===== src/rtl/lcd_pkg.sv =====
// Shared definitions for the LCD sprite sequencer: FSM encoding, PCD8544
// init command bytes, panel geometry and address cursor commands.
// The optional clear pass is enabled by the LCD_CLEAR_EN macro in the top.
package lcd_pkg;

  typedef enum logic [2:0] {
    ST_INIT,
    ST_CLEAR,
    ST_IDLE,
    ST_SETX,
    ST_SETY,
    ST_DATA,
    ST_DONE
  } state_t;

  localparam int unsigned LCD_COLS    = 84;
  localparam int unsigned LCD_BANKS   = 6;
  localparam int unsigned CLEAR_BYTES = LCD_COLS * LCD_BANKS;

  localparam logic [7:0] CMD_SETX = 8'h80;
  localparam logic [7:0] CMD_SETY = 8'h40;

  // Power-up command list: extended set, Vop, basic set, normal display
  localparam logic [7:0] INIT_EXT    = 8'h21;
  localparam logic [7:0] INIT_VOP    = 8'h90;
  localparam logic [7:0] INIT_BASIC  = 8'h20;
  localparam logic [7:0] INIT_NORMAL = 8'h0C;
  localparam int unsigned INIT_LEN   = 4;

  function automatic logic [7:0] init_cmd(input logic [1:0] idx);
    logic [7:0] b;
    case (idx)
      2'd0:    b = INIT_EXT;
      2'd1:    b = INIT_VOP;
      2'd2:    b = INIT_BASIC;
      default: b = INIT_NORMAL;
    endcase
    return b;
  endfunction

  // Address width holding 0..n*b*w so the look-ahead column never overflows
  function automatic int unsigned rom_addr_w(input int unsigned n,
                                             input int unsigned b,
                                             input int unsigned w);
    return $clog2(n * b * w + 1);
  endfunction

endpackage


===== src/rtl/lcd_sprite_rom.sv =====
// Sprite bitmap ROM, combinational read. Layout: sprite-major, then bank,
// then column: addr = (id*SPRITE_BANKS + bank)*SPRITE_W + col.
// Contents are a fixed generated pattern; addresses past the table read 0.
module lcd_sprite_rom
  import lcd_pkg::*;
#(
  parameter int unsigned N_SPRITES    = 8,
  parameter int unsigned SPRITE_W     = 16,
  parameter int unsigned SPRITE_BANKS = 2,
  localparam int unsigned ADDR_W = rom_addr_w(N_SPRITES, SPRITE_BANKS, SPRITE_W)
) (
  input  logic [ADDR_W-1:0] i_addr,
  output logic [7:0]        o_data
);

  localparam int unsigned DEPTH = N_SPRITES * SPRITE_BANKS * SPRITE_W;

  // Bitmap lookup
  always_comb begin
    o_data = '0;
    if (32'(i_addr) < DEPTH) begin
      o_data = 8'(32'(i_addr) * 32'd37 + 32'd17);
    end
  end

endmodule


===== src/rtl/lcd_sprite_sequencer.sv =====
// Sprite draw sequencer for an 84x48 PCD8544-style LCD behind a byte SPI
// master. Sends the init command list, optionally clears the panel, then
// draws sprites from lcd_sprite_rom bank by bank with column/bank clipping.
// One byte is presented per transfer and advanced on each spi_avail pulse.
// Macro LCD_CLEAR_EN: when defined, 504 zero data bytes follow init.
module lcd_sprite_sequencer
  import lcd_pkg::*;
#(
  parameter int unsigned N_SPRITES    = 8,
  parameter int unsigned SPRITE_W     = 16,
  parameter int unsigned SPRITE_BANKS = 2,
  parameter logic [15:0] DIV          = 16'd25000
) (
  input  logic                         clock,
  input  logic                         Reset,
  input  logic                         draw_req,
  input  logic [$clog2(N_SPRITES)-1:0] draw_id,
  input  logic [6:0]                   draw_x,
  input  logic [2:0]                   draw_bank,
  input  logic                         spi_avail,
  output logic [7:0]                   spi_data,
  output logic                         spi_cmd,
  output logic                         spi_start,
  output logic [15:0]                  spi_div,
  output logic                         busy,
  output logic                         done,
  output logic                         back
);

  localparam int unsigned ADDR_W = rom_addr_w(N_SPRITES, SPRITE_BANKS, SPRITE_W);
  localparam int unsigned ID_W   = $clog2(N_SPRITES);
  localparam int unsigned COL_W  = $clog2(SPRITE_W + 1);

  state_t            r_state;
  logic [8:0]        r_cnt;
  logic [ID_W-1:0]   r_id;
  logic [6:0]        r_x;
  logic [2:0]        r_bank;
  logic [2:0]        r_b;
  logic [COL_W-1:0]  r_col;
  logic [7:0]        r_data;
  logic              r_cmd;
  logic              r_start;
  logic              r_busy;
  logic              r_done;
  logic              r_back;

  logic [COL_W-1:0]  w_rom_col;
  logic [ADDR_W-1:0] w_rom_addr;
  logic [7:0]        w_rom_data;
  logic [7:0]        w_col_pos;
  logic              w_col_clip;
  logic              w_col_end;
  logic              w_bank_adv;
  logic [2:0]        w_b_next;
  logic              w_bank_stop;
  logic [7:0]        w_sety_byte;

  assign spi_data  = r_data;
  assign spi_cmd   = r_cmd;
  assign spi_start = r_start;
  assign spi_div   = DIV;
  assign busy      = r_busy;
  assign done      = r_done;
  assign back      = r_back;

  // Column of the next byte to present: 0 from SETY, col+1 while in DATA
  always_comb begin
    w_rom_col = '0;
    if (r_state == ST_DATA) begin
      w_rom_col = r_col + COL_W'(1);
    end
  end

  assign w_rom_addr = (ADDR_W'(r_id) * ADDR_W'(SPRITE_BANKS) + ADDR_W'(r_b))
                      * ADDR_W'(SPRITE_W) + ADDR_W'(w_rom_col);

  // Clip/advance decisions look ahead at the byte that would be sent next
  assign w_col_pos   = 8'(r_x) + 8'(w_rom_col);
  assign w_col_clip  = w_col_pos > 8'(LCD_COLS - 1);
  assign w_col_end   = (32'(w_rom_col) == SPRITE_W);
  assign w_bank_adv  = (r_state == ST_SETY) ? w_col_clip : (w_col_end || w_col_clip);
  assign w_b_next    = r_b + 3'd1;
  assign w_bank_stop = (32'(w_b_next) == SPRITE_BANKS) ||
                       ((4'(r_bank) + 4'(w_b_next)) > 4'(LCD_BANKS - 1));
  assign w_sety_byte = CMD_SETY | {5'b0, 3'(r_bank + r_b)};

  lcd_sprite_rom #(
    .N_SPRITES   (N_SPRITES),
    .SPRITE_W    (SPRITE_W),
    .SPRITE_BANKS(SPRITE_BANKS)
  ) u_rom (
    .i_addr(w_rom_addr),
    .o_data(w_rom_data)
  );

  // Sequencer FSM with registered SPI and status outputs
  always_ff @(posedge clock or posedge Reset) begin
    if (Reset) begin
      r_state <= ST_INIT;
      r_cnt   <= '0;
      r_id    <= '0;
      r_x     <= '0;
      r_bank  <= '0;
      r_b     <= '0;
      r_col   <= '0;
      r_data  <= '0;
      r_cmd   <= 1'b0;
      r_start <= 1'b0;
      r_busy  <= 1'b1;
      r_done  <= 1'b0;
      r_back  <= 1'b1;
    end else begin
      r_done <= 1'b0;
      case (r_state)
        ST_INIT: begin
          if (!r_start) begin
            r_start <= 1'b1;
            r_cmd   <= 1'b0;
            r_data  <= init_cmd(r_cnt[1:0]);
          end else if (spi_avail) begin
            if (r_cnt == 9'(INIT_LEN - 1)) begin
              r_cnt <= '0;
`ifdef LCD_CLEAR_EN
              r_state <= ST_CLEAR;
              r_cmd   <= 1'b1;
              r_data  <= '0;
`else
              r_state <= ST_IDLE;
              r_start <= 1'b0;
              r_busy  <= 1'b0;
`endif
            end else begin
              r_cnt  <= r_cnt + 9'd1;
              r_data <= init_cmd(r_cnt[1:0] + 2'd1);
            end
          end
        end

        ST_CLEAR: begin
          if (spi_avail) begin
            if (r_cnt == 9'(CLEAR_BYTES - 1)) begin
              r_cnt   <= '0;
              r_state <= ST_IDLE;
              r_start <= 1'b0;
              r_busy  <= 1'b0;
            end else begin
              r_cnt <= r_cnt + 9'd1;
            end
          end
        end

        ST_IDLE: begin
          if (draw_req && (32'(draw_id) < N_SPRITES)) begin
            r_id   <= draw_id;
            r_x    <= draw_x;
            r_bank <= draw_bank;
            r_b    <= '0;
            r_col  <= '0;
            r_busy <= 1'b1;
            r_back <= 1'b0;
            if (draw_bank > 3'(LCD_BANKS - 1)) begin
              r_state <= ST_DONE;
              r_done  <= 1'b1;
            end else begin
              r_state <= ST_SETX;
              r_start <= 1'b1;
              r_cmd   <= 1'b0;
              r_data  <= CMD_SETX | {1'b0, draw_x};
            end
          end
        end

        ST_SETX: begin
          if (spi_avail) begin
            r_state <= ST_SETY;
            r_data  <= w_sety_byte;
          end
        end

        // SETY and DATA share the "next column or next bank" decision
        ST_SETY, ST_DATA: begin
          if (spi_avail) begin
            if (w_bank_adv) begin
              r_b <= w_b_next;
              if (w_bank_stop) begin
                r_state <= ST_DONE;
                r_start <= 1'b0;
                r_done  <= 1'b1;
              end else begin
                r_state <= ST_SETX;
                r_cmd   <= 1'b0;
                r_data  <= CMD_SETX | {1'b0, r_x};
              end
            end else begin
              r_state <= ST_DATA;
              r_cmd   <= 1'b1;
              r_col   <= w_rom_col;
              r_data  <= w_rom_data;
            end
          end
        end

        ST_DONE: begin
          r_state <= ST_IDLE;
          r_busy  <= 1'b0;
          r_back  <= 1'b1;
        end

        default: begin
          r_state <= ST_INIT;
          r_cnt   <= '0;
          r_start <= 1'b0;
          r_busy  <= 1'b1;
          r_back  <= 1'b1;
        end
      endcase
    end
  end

endmodule


===== config.mk =====
export PLATFORM = asap7
export DESIGN_NAME = lcd_sprite_sequencer
export DESIGN_NICKNAME = d
export VERILOG_FILES = /design/src/rtl/lcd_pkg.sv /design/src/rtl/lcd_sprite_rom.sv /design/src/rtl/lcd_sprite_sequencer.sv
export SDC_FILE = /design/constraint.sdc
export NUM_CORES = 1
export LEC_CHECK = 0
export BUFFER_PORTS_ARGS = -buffer_cell BUFx4_ASAP7_75t_R
export CAP_MARGIN = 25
export CORE_MARGIN = 1.2
export CORE_UTILIZATION = 60
export CORNER = TC
export CTS_BUF_LIST = BUFx16f_ASAP7_75t_R
export DETAILED_ROUTE_END_ITERATION = 16
export PLACE_DENSITY = 0.83
export SLEW_MARGIN = 20
export SYNTH_ARGS = -nofsm -noshare
export SYNTH_HDL_FRONTEND = slang
export SYNTH_SLANG_ARGS = --single-unit

===== constraint.sdc =====
# times in ps, capacitances in fF
create_clock -name clock -period 740 [get_ports clock]
set_input_delay 111 -clock clock [delete_from_list [all_inputs] [get_ports clock]]
set_output_delay 111 -clock clock [all_outputs]
set_load 5 [all_outputs]

* Word level (Yosys, flattened, before mapping) *
Index checks and enable logic that the tools add are counted.

cells by class
  $add $sub $neg = 10
  multiply operators = 1
  magnitude comparators = 4
  eq/ne operators = 30
  multiplexer cells = 72
  bitwise operators = 4
  reductions and logical operators = 23

operator list
  kind                                                                    number
  8-bit two-way mux                                                       10
  8-bit case mux with 3 select lines                                      2
  9-bit two-way mux                                                       5
  3-bit two-way mux                                                       14
  8-bit case mux with 4 select lines                                      1
  1-bit two-way mux                                                       27
  9-bit case mux with 3 select lines                                      1
  2-bit inequality test (second input constant)                           13
  8-bit AND reduction                                                     3
  5-bit two-way mux                                                       4
  3-bit case mux with 6 select lines                                      1
  4-bit AND reduction                                                     3
  1-bit case mux with 5 select lines                                      2
  5-bit case mux with 2 select lines                                      1
  5-bit OR reduction                                                      2
  9-bit by 1-bit adder with 9-bit output (second input constant)          1
  9-bit by 5-bit adder with 9-bit output                                  1
  3-bit by 2-bit equality test with 1-bit output (second input constant)  3
  3-bit equality test (second input constant)                             3
  9-bit by 2-bit equality test with 1-bit output (second input constant)  1
  9-bit equality test (second input constant)                             1
  9-bit less-than comparator (second input constant)                      1
  9-bit by 6-bit multiplier with 8-bit output (second input constant)     1
  3-bit inequality test (second input constant)                           3
  30 further kinds                                                        40

word-level totals
  flip-flop bits (word level) = 46
  input port bits = 17

* Longest topological paths before layout *
Gate-level depths: netlist of run 1.

  depth after elaboration = 9
  mapped depth = 16
  depth with buffers taken out = 14

* Hierarchy *
Synthesis of run 1 repeated with hierarchy kept, for this count alone.

second synthesis, totals
  cell total of the unflattened synthesis = 457
  area total of the unflattened synthesis = 57.329 µm²

by module, submodules not included
  module                times used  cells an instance  area each (µm²)
  lcd_sprite_sequencer  1           405                51.190
  lcd_sprite_rom        1           52                 6.138

* Least setup slack after synthesis of run 1 *
Ideal clock, no wire load.

  kind = register to register
  from = reg r_col[3]
  to = reg r_data[7], in the netlist spi_data[7]
  setup time = 19.8 ps
  data arrival time = 535.0 ps
  required time = 720.2 ps
  slack = 185.2 ps
  stages on the path, launching flop included = 15
  buffers on the path = 1
  cells stage by stage = DFFASRHQNx1 -> OR4x1 -> XNOR2x1 -> OR2x2 -> BUFx3 -> NOR2x1 -> FAx1 -> INVx1 -> FAx1 -> MAJx2 -> AO21x1 -> XNOR2x2 -> XNOR2x2 -> OAI21x1 -> OA31x2

between the ends
  longest elaborated chain between the ends = 9
  elaborated cells on any way between the ends = 17
  those cells by class = 4 x add/sub; 1 x mul; 2 x order compare; 2 x eq/ne; 6 x mux; 2 x reduce/logical

ends and longest elaborated chain
  element                                                                                                       line                                                    source
  start, declared                                                                                               lcd_sprite_sequencer.sv:40                              logic [COL_W-1:0] r_col;
  start signal, assigned                                                                                        lcd_sprite_sequencer.sv:198                             r_col <= w_rom_col;
  5-bit by 1-bit adder with 5-bit output *                                                                      lcd_sprite_sequencer.sv:71                              w_rom_col = r_col + COL_W'(1);
  5-bit two-way mux *                                                                                           lcd_sprite_sequencer.sv:70                              if (r_state == ST_DATA) begin
  9-bit by 5-bit adder with 9-bit output or 7-bit by 5-bit adder with 8-bit output (tied branches)              lcd_sprite_sequencer.sv:76, lcd_sprite_sequencer.sv:79
  9-bit by 6-bit multiplier with 8-bit output or 8-bit by 7-bit > comparator with 1-bit output (tied branches)  lcd_sprite_rom.sv:22, lcd_sprite_sequencer.sv:80
  8-bit by 5-bit adder with 8-bit output or 1-bit logical OR (tied branches)                                    lcd_sprite_rom.sv:22, lcd_sprite_sequencer.sv:82
  8-bit two-way mux or 1-bit two-way mux (tied branches)                                                        lcd_sprite_rom.sv:21, lcd_sprite_sequencer.sv:82
  8-bit two-way mux                                                                                             lcd_sprite_sequencer.sv:184                             if (w_bank_adv) begin
  8-bit two-way mux                                                                                             lcd_sprite_sequencer.sv:183                             if (spi_avail) begin
  8-bit case mux with 4 select lines                                                                            lcd_sprite_sequencer.sv:115                             case (r_state)
  end signal, assigned                                                                                          lcd_sprite_sequencer.sv:120                             r_data <= init_cmd(r_cnt[1:0]);
  end signal, assigned                                                                                          lcd_sprite_sequencer.sv:193                             r_data <= CMD_SETX | {1'b0, r_x};
  end signal, assigned                                                                                          lcd_sprite_sequencer.sv:199                             r_data <= w_rom_data;
  end, declared                                                                                                 lcd_sprite_sequencer.sv:41                              logic [7:0] r_data;

Mark *: on every way between the ends. The rest lies on a longest branch, timed or not. The select of a mux whose other input is x is not followed.
A chain may end at the register's enable or synchronous reset.

* Final worst setup path of run 1 *
  from = reg r_col[1]
  to = reg r_data[7], in the netlist spi_data[7]

The elaborated chain is that of the path after synthesis.

==> metrics.yaml, run 1 <==
synth:
  synth_area_leader_cell: "DFFASRHQNx1"
  syn-cell-area_sq_um: 57.0
  netlist_instances: 446
  ys_seq_area_frac: 0.306
  postSynth.topFlopCell: "DFFASRHQNx1"
  netlist-cell-type-count: 45
  yosys_register_bits: 46
  synth.yosys.warnings: 1
  yosys-top-cells-count: "INVx1 (47), DFFASRHQNx1 (46), AO21x1 (37)"
  synthMostInstantiatedCell: "INVx1"
  postSynthAreaPerCell_sq_um: 0.128
  netlist.area_leader.share: 0.306
  share_of_synthesized_flip_flops_with_an_asynchronous_set_or_reset: 1.00
  synthTopCellsByArea: "DFFASRHQNx1 (31%), OA21x2 (6.3%), AO21x1 (5.7%)"
global_routing:
  grt_first_pass_wirelength_um: 1860
  grt_max_degree: 47
  gr-usage-all-layers: 0.0945
  vias_in_the_first_global_route: 3841
  globalRoute.totalOverflow: 0
drt:
  routed-via-count: 4151
  post_drt_wl_per_cell_um: 2.01
  ant_nets: 0
  totalWireLength_um: 1150
  route.layer.m2.wl_um: 390
  m4RoutedLength_um: 92
  post_drt_via_cell_ratio: 7.27
  drt_pre_antenna_iters: 2
  initialDrtViolationCount: 89
  m3WireLength_um: 629
  drt_drc_violations_left: 0
  route.top_layer_used: "M5"
clock_network:
  cts-root-buf: "BUFx16f"
  tritoncts: "built"
  clkTransAtPathRegs_ps: 12
  max-clock-path-buffers: 2
  clock_tree.htree_level_count: 2
  post_cts_hold_buffer_count: 0
  clkLatencyLatePin_ps: 42
  postCtsResizedCells: 0
  postCtsSetupRepairBufs: 0
  cts_inserted_buffers: 5
  clock-sinks: 46
sta:
  slew_worst_pin_ps: 240
  min_period_over_period: 0.843
  finalSetupViolCount: 0
  timing.final.hold_violations: 0
  finalCriticalPeriod_ps: 624
  setup_tns_ps: 0
  grt_setup_unrepaired: "no"
  slew_viol_final: 0
  max_freq_ghz: 1.60
  finClkSkew_ps: 3.32
  normalized_max_slew_margin: 0.249
die:
  floorplan.initialDensity: 0.624
  design.die.area_sq_um: 148
  floorplan.core_area_sq_um: 91.3
  floorplan.die.width_um: 12.1
  num_io_pins: 46
  core.rowCount: 35
  die_height_um: 12.1
flow_run:
  max-cap-violations: 0
placed_design:
  gp_congestion: 0.614
  dp_hpwl_um: 890
  post_dp_cell_area_sq_um: 61.2
  port-buffer-count: 29
cells_and_area:
  multi_input_comb_area_sq_um: 33.7
  ant_diodes: 0
  layout.nets: 523
  layout.cell_area.non_filler_sq_um: 63.2
  drive_above_1_share: 0.297
  layout-area-overhead-vs-synth_pct: 10.9
  register_area_sq_um: 17.4
  n_fill_cell: 488
power:
  power.density_nw_per_um2: 10800
  power_mw: 0.684
  p_leak_nw: 45.1
  irDropWorstVdd_v: 0.00374
worst_hold_path:
  timing.hold.worst.class: "flop to flop"
worst_setup_path:
  cp-start-kind: "flop"
  critical_path.n_buffers_inverters: 1
  timing.critical_path.to_type: "flop"
  cpLargestDelayFamily: "adder cells"
  critical-path-max-stage-delay_ps: 105
  timing.critical_path.required_ps: 763
  path_class: "flop to flop"
  critical_path_peak_fanout: 13
  timing.critical_path.cells: "OR4x1, XNOR2x1, OR2x2, NOR2x1, FAx1, INVx1, FAx1, MAJx2, AO21x1, XNOR2x2, XNOR2x2, OAI21x1, OA31x2"
  critPathArrivalTime_ps: 647
  critical-path-slowest-cell: "DFFASRHQNx1"
outcome:
  outcome: "finished, final reports clean"
## registers in the layout, summed over array words and instances, names as in the netlist
signal     flops
r_bank         3
spi_cmd        1
r_id           3
busy           1
spi_data       8
r_col          5
r_b            3
done           1
r_x            7
back           1
spi_start      1
r_cnt          9
r_state        3
## report_power, final
group	internal, mW	switching (mW)	total, mW
sequential	0.113	0.0500	0.163
combinational	0.224	0.219	0.442
clock	0.0484	0.0300	0.0783
total	0.385	0.299	0.684
## worst register-to-register path: cells and delay by family, from the launching register on
kind	cells	stage delay [ps]
fa+ha+maj	3	205
simple gates	3	118
flops	1	105
xor+xnor	3	92
compound gates	3	63
buf+inv	1	24
## final timing paths
kind | depth (start not counted) | from | endpoint | slack [ps]
max | 13 | r_col[1] | spi_data[7] | 116
min | 1 | back | back | 57
max reg2reg | 13 | r_col[1] | spi_data[7] | 116
min reg2reg | 1 | back | back | 57
max in group asynchronous | 2 | Reset | back | 531
min in group asynchronous | 2 | Reset | r_cnt[6] | 123
## cells by family (layout without fill, tap and decap cells)
logic type / Yosys count / after routing / share of synthesized area
AND/OR/NAND/NOR: 141 / 141 / 0.230
AO/OA/AOI/OAI: 128 / 128 / 0.256
buffers and inverters: 92 / 87 / 0.101
flip-flops: 46 / 46 / 0.306
XOR/XNOR: 25 / 25 / 0.0706
adder cells (fa/ha/maj): 12 / 12 / 0.0353
other: 2 / 62 / 0.00153
## cells in the final DEF, fill, tap and decap left out, types with 16 or more instances in the layout
cell type and count:
TIEHIx1 52, OR3x1 17, OA21x2 35, DFFASRHQNx1 46, AND2x2 16, NAND2x1 36, INVx1 46, AO21x1 37
BUFx4 29, XNOR2x2 18, AND3x1 24
## cell type report
type,instances,share of cell area
Timing Repair Buffer,31,0.0496
Inverter,48,0.0337
Clock inverter,3,0.00692
Multi-Input combinational cell,306,0.534
Clock buffer,5,0.0254
Tap cell,70,0.0323
Tie cell,62,0.0429
Sequential cell,46,0.276
## through the flow
stage,instances,hold slack [ps],setup slack (ps),utilization
final,571,56.6,116,0.692
after detailed placement,563,57.0,123,0.670
after floorplan,506,54.8,185,-
after global placement,563,56.8,143,0.670
after global routing,571,57.6,96.9,0.692
after CTS,571,56.7,121,0.692
## routing by layer
metal,global-route usage,vias to the layer above
M1,-,1544
M2,0.197,2309
M3,0.219,261
M4,0.0179,37
M5,0.0207,0
M6,0,0
M7,0,-
Power figures use the tool's default switching activity.
==> run 2: changes to the inputs <==
--- a/config.mk
+++ b/config.mk
@@ -8,11 +8,11 @@
 export BUFFER_PORTS_ARGS = -buffer_cell BUFx4_ASAP7_75t_R
 export CAP_MARGIN = 25
 export CORE_MARGIN = 1.2
-export CORE_UTILIZATION = 60
+export CORE_UTILIZATION = 54
 export CORNER = TC
 export CTS_BUF_LIST = BUFx16f_ASAP7_75t_R
 export DETAILED_ROUTE_END_ITERATION = 16
-export PLACE_DENSITY = 0.83
+export PLACE_DENSITY = 0.79
 export SLEW_MARGIN = 20
 export SYNTH_ARGS = -nofsm -noshare
 export SYNTH_HDL_FRONTEND = slang
==> constraint.sdc (replaced) <==
# times in ps, capacitances in fF
create_clock -name clock -period 546 [get_ports clock]
set_input_delay 81.9 -clock clock [delete_from_list [all_inputs] [get_ports clock]]
set_output_delay 81.9 -clock clock [all_outputs]
set_load 5 [all_outputs]
==> metrics.yaml, run 2 (same netlist as run 1, synthesis figures left out) <==
die:
  num_io_pins: 46  # unchanged
  floorplan.initialDensity: 0.559  # -0.0650
  floorplan.core_area_sq_um: 102  # +12%
  die_height_um: 12.7  # +4.3%
  core.rowCount: 37  # +5.7%
  design.die.area_sq_um: 161  # +8.9%
  floorplan.die.width_um: 12.7  # +4.3%
cells_and_area:
  flip_flop_count_of_the_largest_register_all_copies_and_words_added: 9  # unchanged
  register_area_sq_um: 17.4  # unchanged
  largest-register: "r_cnt"
  layout.nets: 537  # +2.7%
  n_fill_cell: 535  # +9.6%
  layout.cell_area.non_filler_sq_um: 64.7  # +2.3%
  most-common-layout-cells: "TIEHIx1 (52), INVx1 (46), DFFASRHQNx1 (46)"
  layout-area-overhead-vs-synth_pct: 13.5
  multi_input_comb_area_sq_um: 33.8  # +0.17%
  drive_above_1_share: 0.318  # +0.0210
  ant_diodes: 0  # unchanged
  layout_commonest_cell: "TIEHIx1"
global_routing:
  grt_max_degree: 47  # unchanged
  globalRoute.totalOverflow: 0  # unchanged
  grt_first_pass_wirelength_um: 1860  # +0.38%
  vias_in_the_first_global_route: 3706  # -3.5%
  gr-usage-all-layers: 0.0873  # -0.00716
worst_hold_path:
  timing.hold.worst.class: "flop to flop"
power:
  power.share.sequential: 0.216  # -0.022
  cell_internal_pwr_mw: 0.535  # +39%
  power.density_nw_per_um2: 14600  # +35%
  irDropWorstVdd_v: 0.00575  # +54%
  combinationalPowerShare: 0.667  # +0.020
  power_mw: 0.943  # +38%
  power.share.clock: 0.117  # +0.002
  sw_ratio: 0.432  # -0.00425
  total_switching_power_mw: 0.408  # +37%
  p_leak_nw: 47.4  # +5.1%
sta:
  setup_tns_ps: 0  # unchanged
  slew_viol_final: 0  # unchanged
  finalSetupViolCount: 0  # unchanged
  max_freq_ghz: 1.94  # +21%
  slew_worst_pin_ps: 248  # +7.93 ps
  finalWorstSetupSlack_ps: 29.2  # -87.0 ps
  min_period_over_period: 0.946  # +0.104
  finClkSkew_ps: 3.24  # -0.0769 ps
  timing.final.hold_violations: 0  # unchanged
  normalized_max_slew_margin: 0.225  # -0.0248
  grt_setup_unrepaired: "no"
  finalCriticalPeriod_ps: 517  # -107 ps
worst_setup_path:
  timing.critical_path.to_type: "flop"
  cpLargestDelayFamily: "adder cells"
  critical-path-slowest-cell: "FAx1"
  timing.critical_path.cells: "OR4x1, XNOR2x1, OR2x2, NOR2x2, FAx1, INVx1, FAx1, MAJx2, AO21x1, XNOR2x2, XNOR2x2, OAI21x1, OA31x2"
  critical_path_peak_fanout: 3  # -10
  cp-start-kind: "flop"
  setup_slack_of_the_worst_register_to_register_path_ps: 29  # -87 ps
  critical_path.n_buffers_inverters: 1  # unchanged
  critPathArrivalTime_ps: 540  # -106 ps
  path_class: "flop to flop"
  timing.critical_path.required_ps: 570  # -193 ps
  critical-path-max-stage-delay_ps: 83  # -22 ps
clock_network:
  clock_tree.htree_level_count: 2  # unchanged
  clock-sinks: 46  # unchanged
  clkLatencyLatePin_ps: 42  # about the same
  cts-root-buf: "BUFx16f"
  post_cts_hold_buffer_count: 0  # unchanged
  cts_inserted_buffers: 5  # unchanged
  clkTransAtPathRegs_ps: 14  # +2 ps
  max-clock-path-buffers: 2  # unchanged
  tritoncts: "built"
drt:
  routed-via-count: 4206  # +1.3%
  ant_nets: 0  # unchanged
  initialDrtViolationCount: 129  # +45%
  totalWireLength_um: 1140  # about the same
  drt_pre_antenna_iters: 4  # +2
  post_drt_via_cell_ratio: 7.14  # -1.8%
  post_drt_wl_per_cell_um: 1.94  # -3.1%
  drt_drc_violations_left: 0  # unchanged
  m4RoutedLength_um: 109  # +18%
  route.layer.m2.wl_um: 436  # +12%
  m3WireLength_um: 572  # -9.1%
flow_run:
  max-cap-violations: 0  # unchanged
placed_design:
  place_worst_setup_slack_ps: 15.0  # -108 ps
  post_dp_cell_area_sq_um: 62.5  # +2.1%
  dp_hpwl_um: 892  # +0.24%
  port-buffer-count: 29  # unchanged
  gp_congestion: 0.643  # +4.8%
outcome:
  outcome: "finished, final reports clean"
-- run 2: changes by cell type in the layout (fill, tap and decap cells not counted) --
cell    delta
INVx2      -2
BUFx3     +14
INVx4      +2
NOR2x2     +1
NOR2x1     -1
-- run 2: what timing repair did --
| action | in CTS | in global routing |
|---|---|---|
| endpoints found under the hold margin | 0 | 0 |
| setup buffers | 0 | 1 |
| setup endpoints to repair | 0 | 1 |
| resized for setup | 0 | 0 |
-- run 2: worst reg2reg max path, delay by kind of cell, from the launching register on --
| kind | cells | stage delay, ps |
|---|---|---|
| compound gates | 3 | 63 |
| xor+xnor | 3 | 91 |
| fa+ha+maj | 3 | 168 |
| buf+inv | 1 | 24 |
| flops | 1 | 61 |
| simple gates | 3 | 93 |
-- run 2: metal layers --
layer / share of wire / vias to the layer above / global-route usage
M1: - / 1572 / -
M2: 0.38 / 2327 / 0.211
M3: 0.50 / 276 / 0.173
M4: 0.095 / 31 / 0.0232
M5: 0.023 / 0 / 0.0189
M6: 0 / 0 / 0
M7: 0 / - / 0
-- run 2: layout make-up --
cell class,instances,area share
Multi-Input combinational cell,306,0.522
Sequential cell,46,0.270
Timing Repair Buffer,45,0.0674
Tie cell,62,0.0419
Tap cell,74,0.0334
Inverter,48,0.0329
Clock buffer,5,0.0248
Clock inverter,3,0.00766
-- run 2: worst paths after layout --
check | start | endpoint | cells past startpoint
setup / recovery | r_col[1] | spi_data[7] | 13
hold / removal | back | back | 1
setup reg to reg | r_col[1] | spi_data[7] | 13
hold reg to reg | back | back | 1
max in group asynchronous | Reset | back | 2
min in group asynchronous | Reset | r_x[5] | 2
-- run 2: power groups by stage --
| stage | Clock, mW | Combinational (mW) | Sequential [mW] |
|---|---|---|---|
| 2_1_floorplan | 0 | 0.579 | 0.185 |
| 5_1_grt | 0.115 | 0.654 | 0.206 |
| 4_1_cts | 0.111 | 0.624 | 0.203 |
| 3_5_place_dp | 0 | 0.622 | 0.205 |
| 3_3_place_gp | 0 | 0.617 | 0.204 |
| 6_report | 0.110 | 0.630 | 0.204 |
-- run 2: per-stage QoR --
| stage | utilization | hold WS, ps | std cells |
|---|---|---|---|
| 5_1_grt | 0.634 | 59.7 | 589 |
| 6_report | 0.634 | 57.5 | 589 |
| 2_1_floorplan | - | 54.8 | 506 |
| 4_1_cts | 0.634 | 58.3 | 588 |
| 3_3_place_gp | 0.613 | 57.7 | 580 |
| 3_5_place_dp | 0.613 | 57.8 | 580 |
==> run 3: changes to the inputs <==
--- a/config.mk
+++ b/config.mk
@@ -16,4 +16,6 @@
 export SLEW_MARGIN = 20
 export SYNTH_ARGS = -nofsm -noshare
 export SYNTH_HDL_FRONTEND = slang
+export SYNTH_HIERARCHICAL = 1
+export SYNTH_MINIMUM_KEEP_SIZE = 0
 export SYNTH_SLANG_ARGS = --single-unit
==> metrics.yaml, run 3 <==
outcome:
  outcome: "finished, violations left"
  violations: "negative setup slack"
worst_setup_path:
  critical_path_peak_fanout: 3  # unchanged
  timing.critical_path.to_type: "flop"
  timing.critical_path.required_ps: 570  # about the same
  timing.critical_path.cells: "OR4x1, XNOR2x1, OR3x1, FAx1, BUFx3, FAx1, XNOR2x2, FAx1, AO211x2, OA211x2, OR3x1, AOI21x1, INVx1, AOI21x1, OR4x1, OA21x2"
  path_class: "flop to flop"
  critPathArrivalTime_ps: 604  # +64 ps
  crit-reg2reg-launch: "r_col[2]"
  critical-path-slowest-cell: "FAx1"
  critical_path.n_buffers_inverters: 2  # +1
  critical-path-max-stage-delay_ps: 65  # -18 ps
  cpLargestDelayFamily: "simple AND/OR/NAND/NOR gates"
  cp-start-kind: "flop"
  crit_path_frequent_cell: "FAx1"
  startpoint: "r_col[2]"
die:
  floorplan.core_area_sq_um: 102  # +0.53%
  num_io_pins: 46  # unchanged
  core.rowCount: 37  # unchanged
  design.die.area_sq_um: 161  # +0.43%
  die_height_um: 12.7  # +0.21%
  floorplan.die.width_um: 12.7  # +0.21%
  floorplan.initialDensity: 0.559  # about the same
global_routing:
  m4_usage: 0.0211  # -0.00206
  gr-usage-all-layers: 0.0912  # +0.00387
  grt_max_degree: 47  # unchanged
  vias_in_the_first_global_route: 4021  # +8.5%
  grt_most_used_layer: "M2"
  use_m2: 0.202  # -0.00895
  globalRoute.totalOverflow: 0  # unchanged
  m3_usage: 0.197  # +0.0240
  grt_first_pass_wirelength_um: 1950  # +4.4%
sta:
  worst_hold_slack_ps: 58.0  # +0.499 ps
  finalSetupViolCount: 2  # +2
  slew_worst_pin_ps: 222  # -25.9 ps
  slew_viol_final: 0  # unchanged
  max_freq_ghz: 1.72  # -11%
  normalized_max_slew_margin: 0.305  # +0.0808
  setup_tns_ps: -49.3  # -49.3 ps
  grt_setup_unrepaired: "yes"
  min_period_over_period: 1.06  # +0.116
  finalCriticalPeriod_ps: 580  # +63.3 ps
  timing.final.hold_violations: 0  # unchanged
  finalWorstSetupSlack_ps: -34.1  # -63.3 ps
  finClkSkew_ps: 3.36  # +0.120 ps
synth:
  syn-cell-area_sq_um: 57.3  # +0.54%
  synthMostInstantiatedCell: "DFFASRHQNx1"
  synth_area_leader_cell: "DFFASRHQNx1"
  postSynthAreaPerCell_sq_um: 0.125  # -1.9%
  synthTopCellsByArea: "DFFASRHQNx1 (30%), OA21x2 (7.5%), NAND2x1 (6.9%)"
  ys_seq_area_frac: 0.304  # -0.00163
  share_of_synthesized_flip_flops_with_an_asynchronous_set_or_reset: 1.00  # unchanged
  netlist.area_leader.share: 0.304  # -0.00163
  yosys_register_bits: 46  # unchanged
  netlist_instances: 457  # +2.5%
  synth.yosys.warnings: 33  # +32
  netlist-cell-type-count: 41  # -8.9%
  yosys-top-cells-count: "DFFASRHQNx1 (46), INVx1 (45), NAND2x1 (45)"
  postSynth.topFlopCell: "DFFASRHQNx1"
clock_network:
  tritoncts: "built"
  clock-sinks: 46  # unchanged
  cts_inserted_buffers: 5  # unchanged
  clkLatencyLatePin_ps: 42  # about the same
  cts-root-buf: "BUFx16f"
  postCtsResizedCells: 0  # unchanged
  max-clock-path-buffers: 2  # unchanged
  clock_tree.htree_level_count: 2  # unchanged
  clkTransAtPathRegs_ps: 12  # -2 ps
cells_and_area:
  layout_commonest_cell: "TIEHIx1"
  most-common-layout-cells: "TIEHIx1 (52), DFFASRHQNx1 (46), INVx1 (45), NAND2x1 (45), OA21x2 (42)"
  finish.utilization: 0.652  # +0.0174
  largest-register: "r_cnt"
  flip_flop_count_of_the_largest_register_all_copies_and_words_added: 9  # unchanged
  register_area_sq_um: 17.4  # unchanged
  finish.cell_count_without_fillers: 623  # +5.8%
  drive_above_1_share: 0.361  # +0.0422
  ant_diodes: 0  # unchanged
  layout-area-overhead-vs-synth_pct: 16.6
  multi_input_comb_area_sq_um: 34.3  # +1.6%
  n_fill_cell: 521  # -2.6%
  layout.nets: 571  # +6.3%
drt:
  post_drt_wl_per_cell_um: 1.95  # +0.33%
  drt_drc_violations_left: 0  # unchanged
  routed-via-count: 4371  # +3.9%
  ant_nets: 0  # unchanged
  drt_pre_antenna_iters: 4  # unchanged
  initialDrtViolationCount: 103  # -20%
  totalWireLength_um: 1210  # +6.1%
  post_drt_via_cell_ratio: 7.02  # -1.7%
placed_design:
  dp_hpwl_um: 943  # +5.7%
  placed_cells_incl_taps: 607  # +4.7%
  port-buffer-count: 29  # unchanged
  place_worst_setup_slack_ps: -52.3  # -67.3 ps
  gp_congestion: 0.605  # -5.9%
flow_run:
  max-cap-violations: 0  # unchanged
worst_hold_path:
  hold_path_startpoint: "spi_data[4]"
  timing.hold.worst.class: "flop to flop"
power:
  power.density_nw_per_um2: 15800  # +8.2%
  irDropWorstVdd_v: 0.00574  # about the same
  p_leak_nw: 51.6  # +8.9%
run 3: changes by cell type in the layout (fill, tap and decap cells not counted), moves of 4 or more:
cell     before  now
NOR2x1       11   21
NAND2x1      36   45
BUFx3        16   33
XNOR2x2      18   13
AND4x1        9    4
AND2x2       16   22
OA211x2       4   12
OA21x2       35   42
AND3x1       24   15
OA31x2        5    0
OR2x2         9   19
MAJx2         6    2
run 3: through the flow:
stage / total power, mW / instance area (sq um)
finish: 1.05 / 66.8
global route: 1.09 / 66.8
CTS: 1.04 / 66.4
detailed placement: 0.922 / 64.3
global placement: 0.914 / 64.3
floorplan: 0.823 / 60.0
run 3: cells by family (layout without fill, tap and decap cells):
| group | Yosys count | in the layout | share of synthesized area |
|---|---|---|---|
| other | 2 | 62 | 0.00153 |
| buffers and inverters | 88 | 120 | 0.0956 |
| AND/OR/NAND/NOR | 156 | 156 | 0.248 |
| flip-flops | 46 | 46 | 0.304 |
| AO/OA/AOI/OAI | 135 | 135 | 0.263 |
| adder cells (fa/ha/maj) | 8 | 8 | 0.0259 |
| XOR/XNOR | 22 | 22 | 0.0623 |
run 3: layer usage:
layer	routed length, um	vias to the layer above
M3	650	258
M7	0	-
M5	31	0
M1	-	1637
M2	429	2440
M4	102	36
M6	0	0
run 3: what timing repair did:
item	4_1_cts	5_1_grt
hold buffers	0	0
setup buffers	4	4
cloned	0	0
pin swaps	3	1
endpoints found under the setup margin	3	7
run 3: final timing paths:
kind | end | slack (ps) | depth (start not counted)
max | spi_data[7] | -34 | 16
min | spi_data[4] | 58 | 1
max reg2reg | spi_data[7] | -34 | 16
min reg2reg | spi_data[4] | 58 | 1
max in group asynchronous | back | 358 | 2
min in group asynchronous | r_x[1] | 86 | 2
run 3: report_power, final:
part	total, mW	switching, mW	internal (mW)
clock network	0.106	0.0404	0.0652
logic	0.757	0.380	0.376
registers	0.193	0.0410	0.152
run 3: area by class of cell:
class,count,area share
Sequential cell,46,0.261
Timing Repair Buffer,65,0.0940
Inverter,47,0.0314
Multi-Input combinational cell,321,0.514
Clock inverter,3,0.00305
Tap cell,74,0.0323
Clock buffer,5,0.0240
Tie cell,62,0.0406
run 3: worst register-to-register path, delay by kind of cell, from the launching register on:
family / cells / stage delay, ps
and+or+nand+nor: 4 / 140
AOI/OAI and AO/OA: 5 / 113
DFF: 1 / 60
buffers and inverters: 2 / 41
adders and majority gates: 3 / 140
xor gates and xnor gates: 2 / 70
